<file path="config.mk">
export PLATFORM = asap7
export DESIGN_NAME = ucie_ctl_rx_link_ctrl
export DESIGN_NICKNAME = d
export VERILOG_FILES = /design/src/rtl/ucie_ctl_rx_link_ctrl.sv
export SDC_FILE = /design/constraint.sdc
export NUM_CORES = 1
export LEC_CHECK = 0
export ABC_AREA = 1
export BUFFER_PORTS_ARGS = -buffer_cell BUFx3_ASAP7_75t_R
export CORE_ASPECT_RATIO = 1.4
export CORE_MARGIN = 1
export CORE_UTILIZATION = 55
export CORNER = TC
export DETAILED_ROUTE_END_ITERATION = 10
export GPL_ROUTABILITY_DRIVEN = 0
export GPL_TIMING_DRIVEN = 1
export PLACE_DENSITY = 0.75
export SYNTH_ARGS = -nofsm -noshare
export SYNTH_HDL_FRONTEND = slang
export SYNTH_SLANG_ARGS = --single-unit
</file>
<file path="constraint.sdc">
# times in ps, capacitances in fF
create_clock -name i_clk -period 660 [get_ports i_clk]
set_clock_uncertainty 5 [all_clocks]
set_input_delay 33 -clock i_clk [delete_from_list [all_inputs] [get_ports i_clk]]
set_output_delay 33 -clock i_clk [all_outputs]
set_load 5 [all_outputs]
</file>
<file path="src/rtl/ucie_ctl_rx_link_ctrl.sv">
// ---------------------------------------------------------------------------
// ucie_ctl_rx_link_ctrl
// Sequences the RX buffer through link states for the adapter state handler:
// accepts state requests, gates the buffer enable, drains in-flight RDI
// traffic before retrain/link-reset, pulses a buffer flush, and escalates
// buffer overflow or drain timeout to a sticky LINKERROR.
//
// Ports
//   i_clk               clock
//   i_rst               asynchronous active-low reset
//   i_req_valid         request strobe, sampled every cycle
//   i_req_state         0=NOP 1=ACTIVE 2=LINKRESET 3=RETRAIN
//   i_rdi_pl_valid      RDI data valid (drain-idle detection only)
//   i_overflow_detected overflow pulse from the RX buffer
//   o_buffer_enable     RX buffer enable
//   o_buffer_flush      one-cycle flush pulse
//   o_req_ack           one-cycle request-accepted pulse
//   o_req_nak           one-cycle request-rejected pulse
//   o_state_status      0=RESET 1=ACTIVE 2=DRAIN 3=RETRAIN 4=LINKERROR
//   o_overflow_detected sticky overflow/error flag (high while in LINKERROR)
// All outputs are registered and reflect the state entered on the last edge.
// ---------------------------------------------------------------------------
module ucie_ctl_rx_link_ctrl #(
    parameter int DRAIN_IDLE     = 4,
    parameter int DRAIN_TIMEOUT  = 64,
    parameter int RETRAIN_CYCLES = 16
) (
    input  logic       i_clk,
    input  logic       i_rst,
    input  logic       i_req_valid,
    input  logic [1:0] i_req_state,
    input  logic       i_rdi_pl_valid,
    input  logic       i_overflow_detected,
    output logic       o_buffer_enable,
    output logic       o_buffer_flush,
    output logic       o_req_ack,
    output logic       o_req_nak,
    output logic [2:0] o_state_status,
    output logic       o_overflow_detected
);

    localparam int IDLE_W = $clog2(DRAIN_IDLE + 1);
    localparam int TMO_W  = $clog2(DRAIN_TIMEOUT + 1);
    localparam int RET_W  = $clog2(RETRAIN_CYCLES + 1);

    localparam logic [IDLE_W-1:0] IDLE_MAX = IDLE_W'(DRAIN_IDLE);
    localparam logic [TMO_W-1:0]  TMO_MAX  = TMO_W'(DRAIN_TIMEOUT);
    localparam logic [RET_W-1:0]  RET_LAST = RET_W'(RETRAIN_CYCLES - 1);

    localparam logic [1:0] REQ_NOP       = 2'd0;
    localparam logic [1:0] REQ_ACTIVE    = 2'd1;
    localparam logic [1:0] REQ_LINKRESET = 2'd2;
    localparam logic [1:0] REQ_RETRAIN   = 2'd3;

    typedef enum logic [2:0] {
        ST_RESET     = 3'd0,
        ST_ACTIVE    = 3'd1,
        ST_DRAIN     = 3'd2,
        ST_RETRAIN   = 3'd3,
        ST_LINKERROR = 3'd4
    } state_t;

    state_t            state_r, state_nxt_s;
    logic              target_retrain_r, target_nxt_s;   // 1: drain ends in RETRAIN, 0: in RESET
    logic [IDLE_W-1:0] idle_cnt_r, idle_nxt_s;
    logic [TMO_W-1:0]  tmo_cnt_r, tmo_nxt_s;
    logic [RET_W-1:0]  ret_cnt_r, ret_nxt_s;
    logic              ack_s, nak_s, flush_s;
    logic              req_real_s;

    // A valid request other than NOP; these are the ones that earn an ack or nak.
    assign req_real_s = i_req_valid && (i_req_state != REQ_NOP);

    // Next-state, counter and pulse decode.
    always_comb begin
        state_nxt_s  = state_r;
        target_nxt_s = target_retrain_r;
        idle_nxt_s   = idle_cnt_r;
        tmo_nxt_s    = tmo_cnt_r;
        ret_nxt_s    = ret_cnt_r;
        ack_s        = 1'b0;
        nak_s        = 1'b0;
        flush_s      = 1'b0;
        case (state_r)
            ST_RESET: begin
                if (i_req_valid) begin
                    case (i_req_state)
                        REQ_ACTIVE: begin
                            state_nxt_s = ST_ACTIVE;
                            ack_s       = 1'b1;
                        end
                        REQ_LINKRESET: ack_s = 1'b1;
                        REQ_RETRAIN:   nak_s = 1'b1;
                        default:       state_nxt_s = state_r;
                    endcase
                end else begin
                    state_nxt_s = state_r;
                end
            end
            ST_ACTIVE: begin
                // Overflow pre-empts a same-cycle request and suppresses its ack.
                if (i_overflow_detected) begin
                    state_nxt_s = ST_LINKERROR;
                end else if (i_req_valid) begin
                    case (i_req_state)
                        REQ_ACTIVE: ack_s = 1'b1;
                        REQ_LINKRESET, REQ_RETRAIN: begin
                            state_nxt_s  = ST_DRAIN;
                            target_nxt_s = (i_req_state == REQ_RETRAIN);
                            idle_nxt_s   = {IDLE_W{1'b0}};
                            tmo_nxt_s    = {TMO_W{1'b0}};
                            ack_s        = 1'b1;
                        end
                        default: state_nxt_s = state_r;
                    endcase
                end else begin
                    state_nxt_s = state_r;
                end
            end
            ST_DRAIN: begin
                nak_s      = req_real_s;
                idle_nxt_s = i_rdi_pl_valid ? {IDLE_W{1'b0}}
                           : ((idle_cnt_r == IDLE_MAX) ? idle_cnt_r : idle_cnt_r + 1'b1);
                tmo_nxt_s  = (tmo_cnt_r == TMO_MAX) ? tmo_cnt_r : tmo_cnt_r + 1'b1;
                // Idle completion is tested before timeout so it wins a tie.
                if (i_overflow_detected) begin
                    state_nxt_s = ST_LINKERROR;
                end else if (idle_nxt_s == IDLE_MAX) begin
                    state_nxt_s = target_retrain_r ? ST_RETRAIN : ST_RESET;
                    ret_nxt_s   = {RET_W{1'b0}};
                    flush_s     = 1'b1;
                end else if (tmo_nxt_s == TMO_MAX) begin
                    state_nxt_s = ST_LINKERROR;
                end else begin
                    state_nxt_s = state_r;
                end
            end
            ST_RETRAIN: begin
                if (i_req_valid && (i_req_state == REQ_LINKRESET)) begin
                    state_nxt_s = ST_RESET;
                    flush_s     = 1'b1;
                    ack_s       = 1'b1;
                end else begin
                    nak_s = req_real_s;
                    if (ret_cnt_r == RET_LAST) begin
                        state_nxt_s = ST_ACTIVE;
                    end else begin
                        ret_nxt_s = ret_cnt_r + 1'b1;
                    end
                end
            end
            ST_LINKERROR: begin
                if (i_req_valid && (i_req_state == REQ_LINKRESET)) begin
                    state_nxt_s = ST_RESET;
                    flush_s     = 1'b1;
                    ack_s       = 1'b1;
                end else begin
                    nak_s = req_real_s;
                end
            end
            default: state_nxt_s = ST_RESET;
        endcase
    end

    // State, counters and registered outputs; outputs track the state being entered.
    always_ff @(posedge i_clk or negedge i_rst) begin
        if (!i_rst) begin
            state_r             <= ST_RESET;
            target_retrain_r    <= 1'b0;
            idle_cnt_r          <= {IDLE_W{1'b0}};
            tmo_cnt_r           <= {TMO_W{1'b0}};
            ret_cnt_r           <= {RET_W{1'b0}};
            o_buffer_enable     <= 1'b0;
            o_buffer_flush      <= 1'b0;
            o_req_ack           <= 1'b0;
            o_req_nak           <= 1'b0;
            o_state_status      <= 3'd0;
            o_overflow_detected <= 1'b0;
        end else begin
            state_r             <= state_nxt_s;
            target_retrain_r    <= target_nxt_s;
            idle_cnt_r          <= idle_nxt_s;
            tmo_cnt_r           <= tmo_nxt_s;
            ret_cnt_r           <= ret_nxt_s;
            o_buffer_enable     <= (state_nxt_s == ST_ACTIVE) || (state_nxt_s == ST_DRAIN);
            o_buffer_flush      <= flush_s;
            o_req_ack           <= ack_s;
            o_req_nak           <= nak_s;
            o_state_status      <= state_nxt_s;
            o_overflow_detected <= (state_nxt_s == ST_LINKERROR);
        end
    end

endmodule

</file>
==> results_dict.tcl, run 1 <==
set metrics [dict create \
    worstSetupStartpointType "flip-flop" \
    max_stage_delay_ps 89 \
    hpwl_um 309 \
    grt_overflow 0 \
    synth_cell_types 32 \
    groute.layer.m2.usage 0.145 \
    ios 15 \
    via_count 1503 \
    synth_area_um2 21.8 \
    syn_area_per_cell_um2 0.132 \
    rr_endpoint "tmo_cnt_r[4]$_DFFE_PN0P_" \
    leakage_nw 18.6 \
    antenna_cells 0 \
    route.detailed.wl_per_inst_um 1.43 \
    cts.sink_count 23 \
    drcViolationCount 0 \
    cp_max_fo 9 \
    nNetsFinal 215 \
    dpl_cell_area_um2 25.4 \
    cp_common_cell "AOI21x1" \
    peakVddDrop_mv 1.52 \
    use_m3 0.170 \
    die-area_um2 69.1 \
    hold_path_class "primary input to flip-flop" \
    fill_cells 202 \
    critPathCaptureType "flip-flop" \
    hold_start "i_req_valid" \
    drv_slew 0 \
    hold_path_end "o_req_nak$_DFF_PN0_" \
    initialDrtViolationCount 27 \
    critPathSlowestCell "DFFASRHQNx1" \
    status "complete, no violations" \
    final_cell_area_um2 26.0 \
    numCtsBuffers 3 \
    portBuffers 14 \
    row_count 27 \
    wl_um 374 \
    grt_pass1_wl_um 644 \
    grt_setup_unrepaired "false" \
    fin_setup_tns_ps 0 \
    drive_above_1_share 0.251 \
    clock.fmax_mhz 3380 \
    finalCriticalPeriod_ps 296 \
    dieHeight_um 9.44 \
    maxCapViolations 0 \
    cts-root-buf "BUFx2" \
    antenna_left 0 \
    power.density_mw_per_mm2 5300 \
    whs_path_depth 4 \
    path_buf_inv 1 \
    die_w_um 7.32 \
    stdcell_count 261 \
    relSlewSlack 0.686 \
    ys_seq_elements 23 \
    grt-busiest-layer "M3" \
    crit_chain "NAND2x1 > NOR2x2 > INVx2 > AOI21x1 > AND2x2 > AOI21x1 > OA21x2" \
    clockBufferDepth 2 \
    clkTransAtPathRegs_ps 38 \
    dp.cells 254 \
    drt-pass1-iter-count 2 \
    via_per_inst 5.76 \
    finalSetupViolCount 0 \
    cts_max_level 1 \
    start_util 0.570 \
    synth_ff_type "DFFASRHQNx1" \
    gr-usage-m4 0.0162 \
    grt_max_degree 24 \
    cts_tree "built" \
    ys_seq_area_frac 0.401 \
    worst_ep_required_time_ps 688 \
    ys_warn_count 1 \
    finalCritPeriodShare 0.448 \
    clock_latency_ps 48 \
    cp.arrival_ps 324 \
    tightest_slew_ps 100 \
    path_class "flip-flop to flip-flop" \
    syn_inst 165 \
    track_usage 0.0722 \
    r2r_slack_ps 364 \
    core_um2 38.2 \
    regToRegStartpoint "state_r[0]$_DFF_PN0_" \
    cts_resized 0 \
    grt_pass1_vias 1499 \
    synth-async-reset-ratio 1.00 \
    critical_path.top_delay_family "simple AND/OR/NAND/NOR gates" \
    ff2ff_path_depth 7 \
    hold_viol 0 \
    area_growth_pct 19.3 \
]
==> flip-flops by register name (all words and copies together), names as in the netlist <==
register / cells
idle_cnt_r: 3
tmo_cnt_r: 7
o_req_ack: 1
o_buffer_enable: 1
target_retrain_r: 1
o_buffer_flush: 1
ret_cnt_r: 5
o_req_nak: 1
state_r: 2
o_overflow_detected: 1
==> Yosys cell counts (2+ instances only) <==
cell type    instances  area [µm²]
AND2x2               6       0.525
AND3x1               9       0.787
AO21x1              10       0.875
AO22x1               4       0.525
AO32x1               3       0.350
AOI21x1             10        1.17
DFFASRHQNx1         23        8.72
INVx1               34        1.49
INVx2                2       0.117
NAND2x1             12        1.05
NAND2x2              2       0.292
NOR2x1               9       0.787
NOR2x2               6       0.875
NOR3x1               3       0.481
OA21x2               5       0.510
OAI21x1              6       0.700
OR3x1                4       0.350
XOR2x2               3       0.481
==> area by class of cell <==
class / instances / area (µm²) / area share
Tie cell: 23 / 1.01 / 0.0388
Inverter: 38 / 1.76 / 0.0680
Tap cell: 54 / 1.57 / 0.0607
Clock buffer: 4 / 0.292 / 0.0112
Multi-Input combinational cell: 102 / 11.2 / 0.430
Timing Repair Buffer: 17 / 1.44 / 0.0556
Sequential cell: 23 / 8.72 / 0.336
==> power by group <==
| part | switching, mW | total [mW] | internal [mW] |
|---|---|---|---|
| clock | 0.0119 | 0.0181 | 0.00621 |
| sequential | 0.0129 | 0.0603 | 0.0473 |
| combinational | 0.0329 | 0.0591 | 0.0262 |
| total | 0.0578 | 0.138 | 0.0797 |
==> cell families (layout without fill, tap and decap cells) <==
logic type | after synthesis | in the layout | share of synthesized area
compound gates | 43 | 43 | 0.220
flops | 23 | 23 | 0.401
buf+inv | 39 | 59 | 0.0845
xor+xnor | 5 | 5 | 0.0375
other cells | 1 | 23 | 0.00201
simple gates | 54 | 54 | 0.255
==> placed cells by master (no fill, tap or decap), drive strengths merged <==
| cell | synthesis | final |
|---|---|---|
| OA211 | 1 | 1 |
| OAI21 | 6 | 6 |
| OR3 | 5 | 5 |
| AND3 | 10 | 10 |
| AND4 | 1 | 1 |
| NAND2 | 14 | 14 |
| AO22 | 4 | 4 |
| XNOR2 | 1 | 1 |
| INV | 38 | 38 |
| XOR2 | 4 | 4 |
| AO32 | 3 | 3 |
| AOI21 | 10 | 10 |
| AND2 | 6 | 6 |
| BUF | 1 | 21 |
| TIEHI | 1 | 23 |
| OA21 | 5 | 5 |
| OAI22 | 1 | 1 |
| AO221 | 1 | 1 |
| NOR2 | 15 | 15 |
| DFFASRHQN | 23 | 23 |
| AOI22 | 1 | 1 |
| NOR3 | 3 | 3 |
| AO21 | 11 | 11 |
==> per-stage QoR <==
step / setup slack [ps] / hold WS, ps / power [mW] / utilization
CTS: 368 / 6.81 / 0.138 / 0.680
global placement: 372 / 36.4 / 0.119 / 0.666
global route: 357 / 4.91 / 0.142 / 0.680
floorplan: 375 / 6.84 / 0.109 / -
detailed placement: 368 / 37.1 / 0.120 / 0.666
finish: 364 / 6.07 / 0.138 / 0.680
==> what timing repair did <==
item | CTS | global route
hold endpoints to repair | 24 | 0
hold buffers | 3 | 0
setup buffers | 0 | 0
==> worst max-delay path by stage <==
stage,startpoint,end,slack (ps),cells after the start
floorplan,o_overflow_detected$_DFF_PN0_,ret_cnt_r[3]$_DFFE_PN0P_,375,8
global placement,state_r[1]$_DFF_PN0_,ret_cnt_r[3]$_DFFE_PN0P_,372,7
detailed placement,state_r[1]$_DFF_PN0_,ret_cnt_r[3]$_DFFE_PN0P_,368,7
CTS,state_r[1]$_DFF_PN0_,ret_cnt_r[3]$_DFFE_PN0P_,368,7
global route,state_r[1]$_DFF_PN0_,ret_cnt_r[1]$_DFFE_PN0P_,357,7
finish,state_r[0]$_DFF_PN0_,tmo_cnt_r[4]$_DFFE_PN0P_,364,7
==> metal layers <==
metal	routed length [µm]	share of wire
M6	0	0
M3	223	0.60
M7	0	0
M4	23	0.061
M2	120	0.32
M5	6	0.016
==> worst register-to-register path, stage by stage (launching register included) <==
cell	delay [ps]
DFFASRHQNx1	89
NAND2x1	38
NOR2x2	31
INVx2	24
AOI21x1	25
AND2x2	32
AOI21x1	13
OA21x2	22
No activity file was read; power rests on OpenSTA's default activity.
==> run 2, diff against run 1 <==
--- a/config.mk
+++ b/config.mk
@@ -9,12 +9,12 @@
 export BUFFER_PORTS_ARGS = -buffer_cell BUFx3_ASAP7_75t_R
 export CORE_ASPECT_RATIO = 1.4
 export CORE_MARGIN = 1
-export CORE_UTILIZATION = 55
+export CORE_UTILIZATION = 53
 export CORNER = TC
 export DETAILED_ROUTE_END_ITERATION = 10
 export GPL_ROUTABILITY_DRIVEN = 0
 export GPL_TIMING_DRIVEN = 1
-export PLACE_DENSITY = 0.75
+export PLACE_DENSITY = 0.76
 export SYNTH_ARGS = -nofsm -noshare
 export SYNTH_HDL_FRONTEND = slang
 export SYNTH_SLANG_ARGS = --single-unit
==> constraint.sdc (replaced) <==
# times in ps, capacitances in fF
create_clock -name i_clk -period 260 [get_ports i_clk]
set_clock_uncertainty 5 [all_clocks]
set_input_delay 13 -clock i_clk [delete_from_list [all_inputs] [get_ports i_clk]]
set_output_delay 13 -clock i_clk [all_outputs]
set_load 5 [all_outputs]
==> run 2 against run 1 <==
Effect of this change:
- the run now ends with negative setup slack unresolved
- critical path type unchanged
- non-clock buffer count increased by 33
- largest cell class unchanged
- sequential cell count did not move
- combinational power grew to 3.2 times the previous value
- core utilization rose by 6.6 points
- cell area grew 12%
- clock power grew to 2.6 times the previous value
==> results_dict.tcl, run 2 (synthesis results as in run 1) <==
set metrics [dict create \
    relSlewSlack 0.691 \
    path_class "flip-flop to flip-flop" \
    peakVddDrop_mv 5.57 \
    track_usage 0.0711 \
    p_int_uw 227 \
    finalSetupViolCount 9 \
    portBuffers 14 \
    stdcell_count 294 \
    top_register "tmo_cnt_r" \
    swShare 0.406 \
    clkPwrFrac 0.121 \
    fin_setup_tns_ps -54.1 \
    via_count 1650 \
    start_util 0.558 \
    cts_tree "built" \
    final_cell_area_um2 29.1 \
    tightest_slew_ps 99.0 \
    power_frac_comb 0.491 \
    worst_ep_required_time_ps 287 \
    hpwl_um 319 \
    finalCritPeriodShare 1.04 \
    final_util 0.746 \
    grt_max_degree 24 \
    final_common_cell "BUFx3" \
    drive_above_1_share 0.371 \
    critPathCaptureType "flip-flop" \
    leakage_nw 24.5 \
    final_cell_mix "BUFx3 (38), INVx1 (32), DFFASRHQNx1 (23), TIEHIx1 (23), BUFx2 (13)" \
    ios 15 \
    hold_start "i_overflow_detected" \
    nNetsFinal 248 \
    finalCriticalPeriod_ps 271 \
    worst_hold_slack_ps 1.98 \
    regToRegStartpoint "state_r[0]$_DFF_PN0_" \
    row_count 27 \
    clock.fmax_mhz 3690 \
    violations "negative setup slack" \
    power.density_mw_per_mm2 13100 \
    cp_max_fo 5 \
    initialDrtViolationCount 37 \
    drv_slew 0 \
    clock_latency_ps 48 \
    via_per_inst 5.61 \
    cts_max_level 1 \
    crit_start "state_r[0]$_DFF_PN0_" \
    p_seq_frac 0.388 \
    switching_power_uw 155 \
    largest_reg_flops 7 \
    wl_um 396 \
    maxCapViolations 0 \
    clkTransAtPathRegs_ps 39 \
    hold_viol 0 \
    grt_setup_unrepaired "true" \
    dp.cells 272 \
    fin_ws_ps -11.0 \
    worstSetupStartpointType "flip-flop" \
    cts.sink_count 23 \
    antenna_cells 0 \
    cts-root-buf "BUFx2" \
    area_growth_pct 33.6 \
    drt-pass1-iter-count 4 \
    grt_pass1_wl_um 663 \
    route.detailed.wl_per_inst_um 1.35 \
    status "finished, violations left" \
    numCtsBuffers 3 \
    hold_path_class "primary input to flip-flop" \
    die-area_um2 71.0 \
    core_um2 39.0 \
    dpl_cell_area_um2 27.1 \
    cp.arrival_ps 298 \
    grt_overflow 0 \
    dieHeight_um 9.58 \
    antenna_left 0 \
    drcViolationCount 0 \
    clockBufferDepth 2 \
    grt_pass1_vias 1602 \
    reg_top3 "tmo_cnt_r (7), ret_cnt_r (5), idle_cnt_r (3)" \
    die_w_um 7.41 \
]
## run 2: power groups by stage
stage	Combinational [mW]	Clock [mW]	Sequential (mW)
after detailed placement	0.178	0	0.152
after global placement	0.175	0	0.150
after global routing	0.195	0.0494	0.150
after floorplan	0.123	0	0.153
after CTS	0.183	0.0475	0.148
final	0.188	0.0464	0.148
## run 2: area by class of cell
class	count	area (µm²)
multi-input combinational	102	11.3
fill	206	9.90
sequential	23	8.72
timing repair buffer	50	4.42
inverter	38	1.79
tap	54	1.57
tie	23	1.01
clock buffer	4	0.292
## run 2: worst paths after layout
path	end	slack, ps	cells after the start
worst max-delay path	ret_cnt_r[2]$_DFFE_PN0P_	-11	6
max in group asynchronous	tmo_cnt_r[1]$_DFFE_PN0P_	210	4
min in group asynchronous	o_buffer_flush$_DFF_PN0_	12	4
worst max register to register	ret_cnt_r[2]$_DFFE_PN0P_	-11	6
worst min-delay path	o_overflow_detected$_DFF_PN0_	2	3
worst min register to register	ret_cnt_r[4]$_DFFE_PN0P_	48	1
## run 2: repair_timing
item,4_1_cts,5_1_grt
resized for setup,3,2
pin swaps,9,9
setup buffers,4,5
endpoints found under the hold margin,30,0
setup endpoints to repair,14,17
hold buffers,9,0
cloned,0,0
## run 2: routing by layer
layer | part of all wire | routed length (µm) | track usage | vias to the layer above
M1 | - | - | - | 657
M2 | 0.33 | 132 | 0.131 | 914
M3 | 0.59 | 232 | 0.176 | 65
M4 | 0.045 | 18 | 0.00790 | 14
M5 | 0.030 | 12 | 0.0240 | 0
M6 | 0 | 0 | 0 | 0
M7 | 0 | 0 | 0 | -
## run 2: worst max-delay path, stage by stage (launching register included)
cell	delay, ps
DFFASRHQNx1	87
OR3x2	50
NOR2x2	16
NOR2x2	12
AO21x2	32
OR3x1	37
NAND2x2	13
## run 2: per-stage QoR
stage                     power [mW]  setup WS [ps]
after floorplan                0.276          -24.6
after global placement         0.326          -6.10
after detailed placement       0.329          -8.55
after CTS                      0.379          -7.87
after global routing           0.395          -15.3
final                          0.382          -11.0
==> run 3, diff against run 2 <==
==> constraint.sdc (replaced) <==
# times in ps, capacitances in fF
create_clock -name i_clk -period 260 [get_ports i_clk]
set_clock_uncertainty 5 [all_clocks]
set_input_delay 39 -clock i_clk [delete_from_list [all_inputs] [get_ports i_clk]]
set_output_delay 39 -clock i_clk [all_outputs]
set_load 5 [all_outputs]
==> run 3 against run 2 <==
Effect of this change:
- the flow still finishes with violations (negative setup slack)
- register-to-register slack barely moved
- fmax rose by 0.22%
- non-clock buffer count fell by 8
- count of clock-buffer cells in the layout did not move
- clock power rose by 31%
- total power rose by 3.8%
- global-route usage rose by 0.092 points
- die area did not move
==> results_dict.tcl, run 3 (synthesis results as in run 1) <==
set metrics [dict create \
    die-area_um2 71.0 \
    numCtsBuffers 3 \
    via_per_inst 5.64 \
    maxCapViolations 0 \
    area_growth_pct 31.9 \
    grt_overflow 0 \
    antenna_cells 0 \
    peakVddDrop_mv 6.64 \
    clock_latency_ps 50 \
    core_um2 39.0 \
    largest_reg_flops 7 \
    clkTransAtPathRegs_ps 41 \
    final_cell_mix "BUFx3 (35), INVx1 (33), DFFASRHQNx1 (23), TIEHIx1 (23), NAND2x1 (12)" \
    die_w_um 7.41 \
    start_util 0.558 \
    worstSetupStartpointType "flip-flop" \
    status "finished, violations left" \
    nNetsFinal 240 \
    leakage_nw 24.2 \
    cts.sink_count 23 \
    antenna_left 0 \
    clock.fmax_mhz 3700 \
    drt-pass1-iter-count 2 \
    cts-root-buf "BUFx2" \
    cp.arrival_ps 299 \
    fin_setup_tns_ps -47.4 \
    groute.layer.m2.usage 0.132 \
    tightest_slew_ps 66.7 \
    initialDrtViolationCount 15 \
    grt_pass1_wl_um 664 \
    finalSetupViolCount 8 \
    path_class "flip-flop to flip-flop" \
    hpwl_um 328 \
    cts_tree "built" \
    dp_slack_ps -7.81 \
    top_register "tmo_cnt_r" \
    portBuffers 14 \
    ios 15 \
    drv_slew 0 \
    route.detailed.wl_per_inst_um 1.43 \
    fill_cells 205 \
    hold_path_class "primary input to flip-flop" \
    hold_viol 0 \
    dieHeight_um 9.58 \
    cts_max_level 1 \
    grt_setup_unrepaired "true" \
    gr-usage-m4 0.0102 \
    track_usage 0.0720 \
    cp_max_fo 4 \
    reg_top3 "tmo_cnt_r (7), ret_cnt_r (5), idle_cnt_r (3)" \
    grt_max_degree 16 \
    clockBufferDepth 2 \
    final_common_cell "BUFx3" \
    power.density_mw_per_mm2 13800 \
    via_count 1613 \
    drcViolationCount 0 \
    worst_ep_required_time_ps 288 \
    total_power_uw 397 \
    grt-busiest-layer "M3" \
    critPathCaptureType "flip-flop" \
    finalCriticalPeriod_ps 270 \
    use_m3 0.181 \
    wl_um 410 \
    grt_pass1_vias 1586 \
    violations "negative setup slack" \
    finalCritPeriodShare 1.04 \
    relSlewSlack 0.792 \
    row_count 27 \
    fin_ws_ps -10.5 \
    drive_above_1_share 0.345 \
]
## run 3: changes by cell type in the layout (fill, tap and decap cells not counted)
cell    previous run  this run
AND2x2             6         5
AND2x4             0         1
BUFx10             0         1
BUFx2             13         6
BUFx3             38        35
BUFx6f             3         4
INVx1             32        33
INVx2              4         3
## run 3: power breakdown
| group | leakage [nW] | switching (mW) | internal (mW) |
|---|---|---|---|
| clock network | 0.512 | 0.0326 | 0.0281 |
| registers | 3.63 | 0.0277 | 0.120 |
| logic | 20.1 | 0.0977 | 0.0906 |
| total | 24.2 | 0.158 | 0.239 |
## run 3: final cells by class
type | count | area, µm² | area share
timing repair buffer | 42 | 3.86 | 0.135
tap | 54 | 1.57 | 0.0549
tie | 23 | 1.01 | 0.0351
sequential | 23 | 8.72 | 0.304
multi-input combinational | 102 | 11.3 | 0.395
inverter | 38 | 1.78 | 0.0620
clock buffer | 4 | 0.423 | 0.0147
## run 3: repair_timing
action | 4_1_cts | 5_1_grt
resized for setup | 1 | 4
endpoints found under the setup margin | 13 | 17
pin swaps | 10 | 9
hold buffers | 3 | 0
endpoints found under the hold margin | 23 | 0
setup buffers | 3 | 3
## run 3: final timing paths
| check | startpoint | end | slack [ps] | cells past startpoint |
|---|---|---|---|---|
| worst max-delay path | idle_cnt_r[0]$_DFFE_PN0P_ | ret_cnt_r[2]$_DFFE_PN0P_ | -10 | 8 |
| worst min-delay path | i_req_state[0] | target_retrain_r$_DFFE_PN0P_ | 4 | 2 |
| worst max register to register | idle_cnt_r[0]$_DFFE_PN0P_ | ret_cnt_r[2]$_DFFE_PN0P_ | -10 | 8 |
| worst min register to register | ret_cnt_r[4]$_DFFE_PN0P_ | ret_cnt_r[4]$_DFFE_PN0P_ | 52 | 1 |
| max in group asynchronous | i_rst | tmo_cnt_r[0]$_DFFE_PN0P_ | 180 | 4 |
| min in group asynchronous | i_rst | o_overflow_detected$_DFF_PN0_ | 4 | 3 |
## run 3: per-stage QoR
step	cell area, µm²	utilization	hold WS (ps)	instances
floorplan	22.7	-	12.8	187
global placement	27.3	0.700	42.7	273
detailed placement	27.3	0.700	43.0	273
CTS	28.2	0.725	3.34	283
global route	28.7	0.736	1.75	286
finish	28.7	0.736	4.01	286
## run 3: critical path, stage by stage, from the launching register on
cell         delay (ps)
DFFASRHQNx1          76
INVx1                18
AO21x1               27
NAND2x1              23
NOR2x1               19
AOI21x1              30
BUFx3                27
OAI21x1              13
NAND2x2              14
## run 3: layer usage
| layer | vias to the layer above | wire length (µm) |
|---|---|---|
| M1 | 642 | - |
| M2 | 900 | 134 |
| M3 | 56 | 251 |
| M4 | 15 | 15 |
| M5 | 0 | 9 |
| M6 | 0 | 0 |
| M7 | - | 0 |
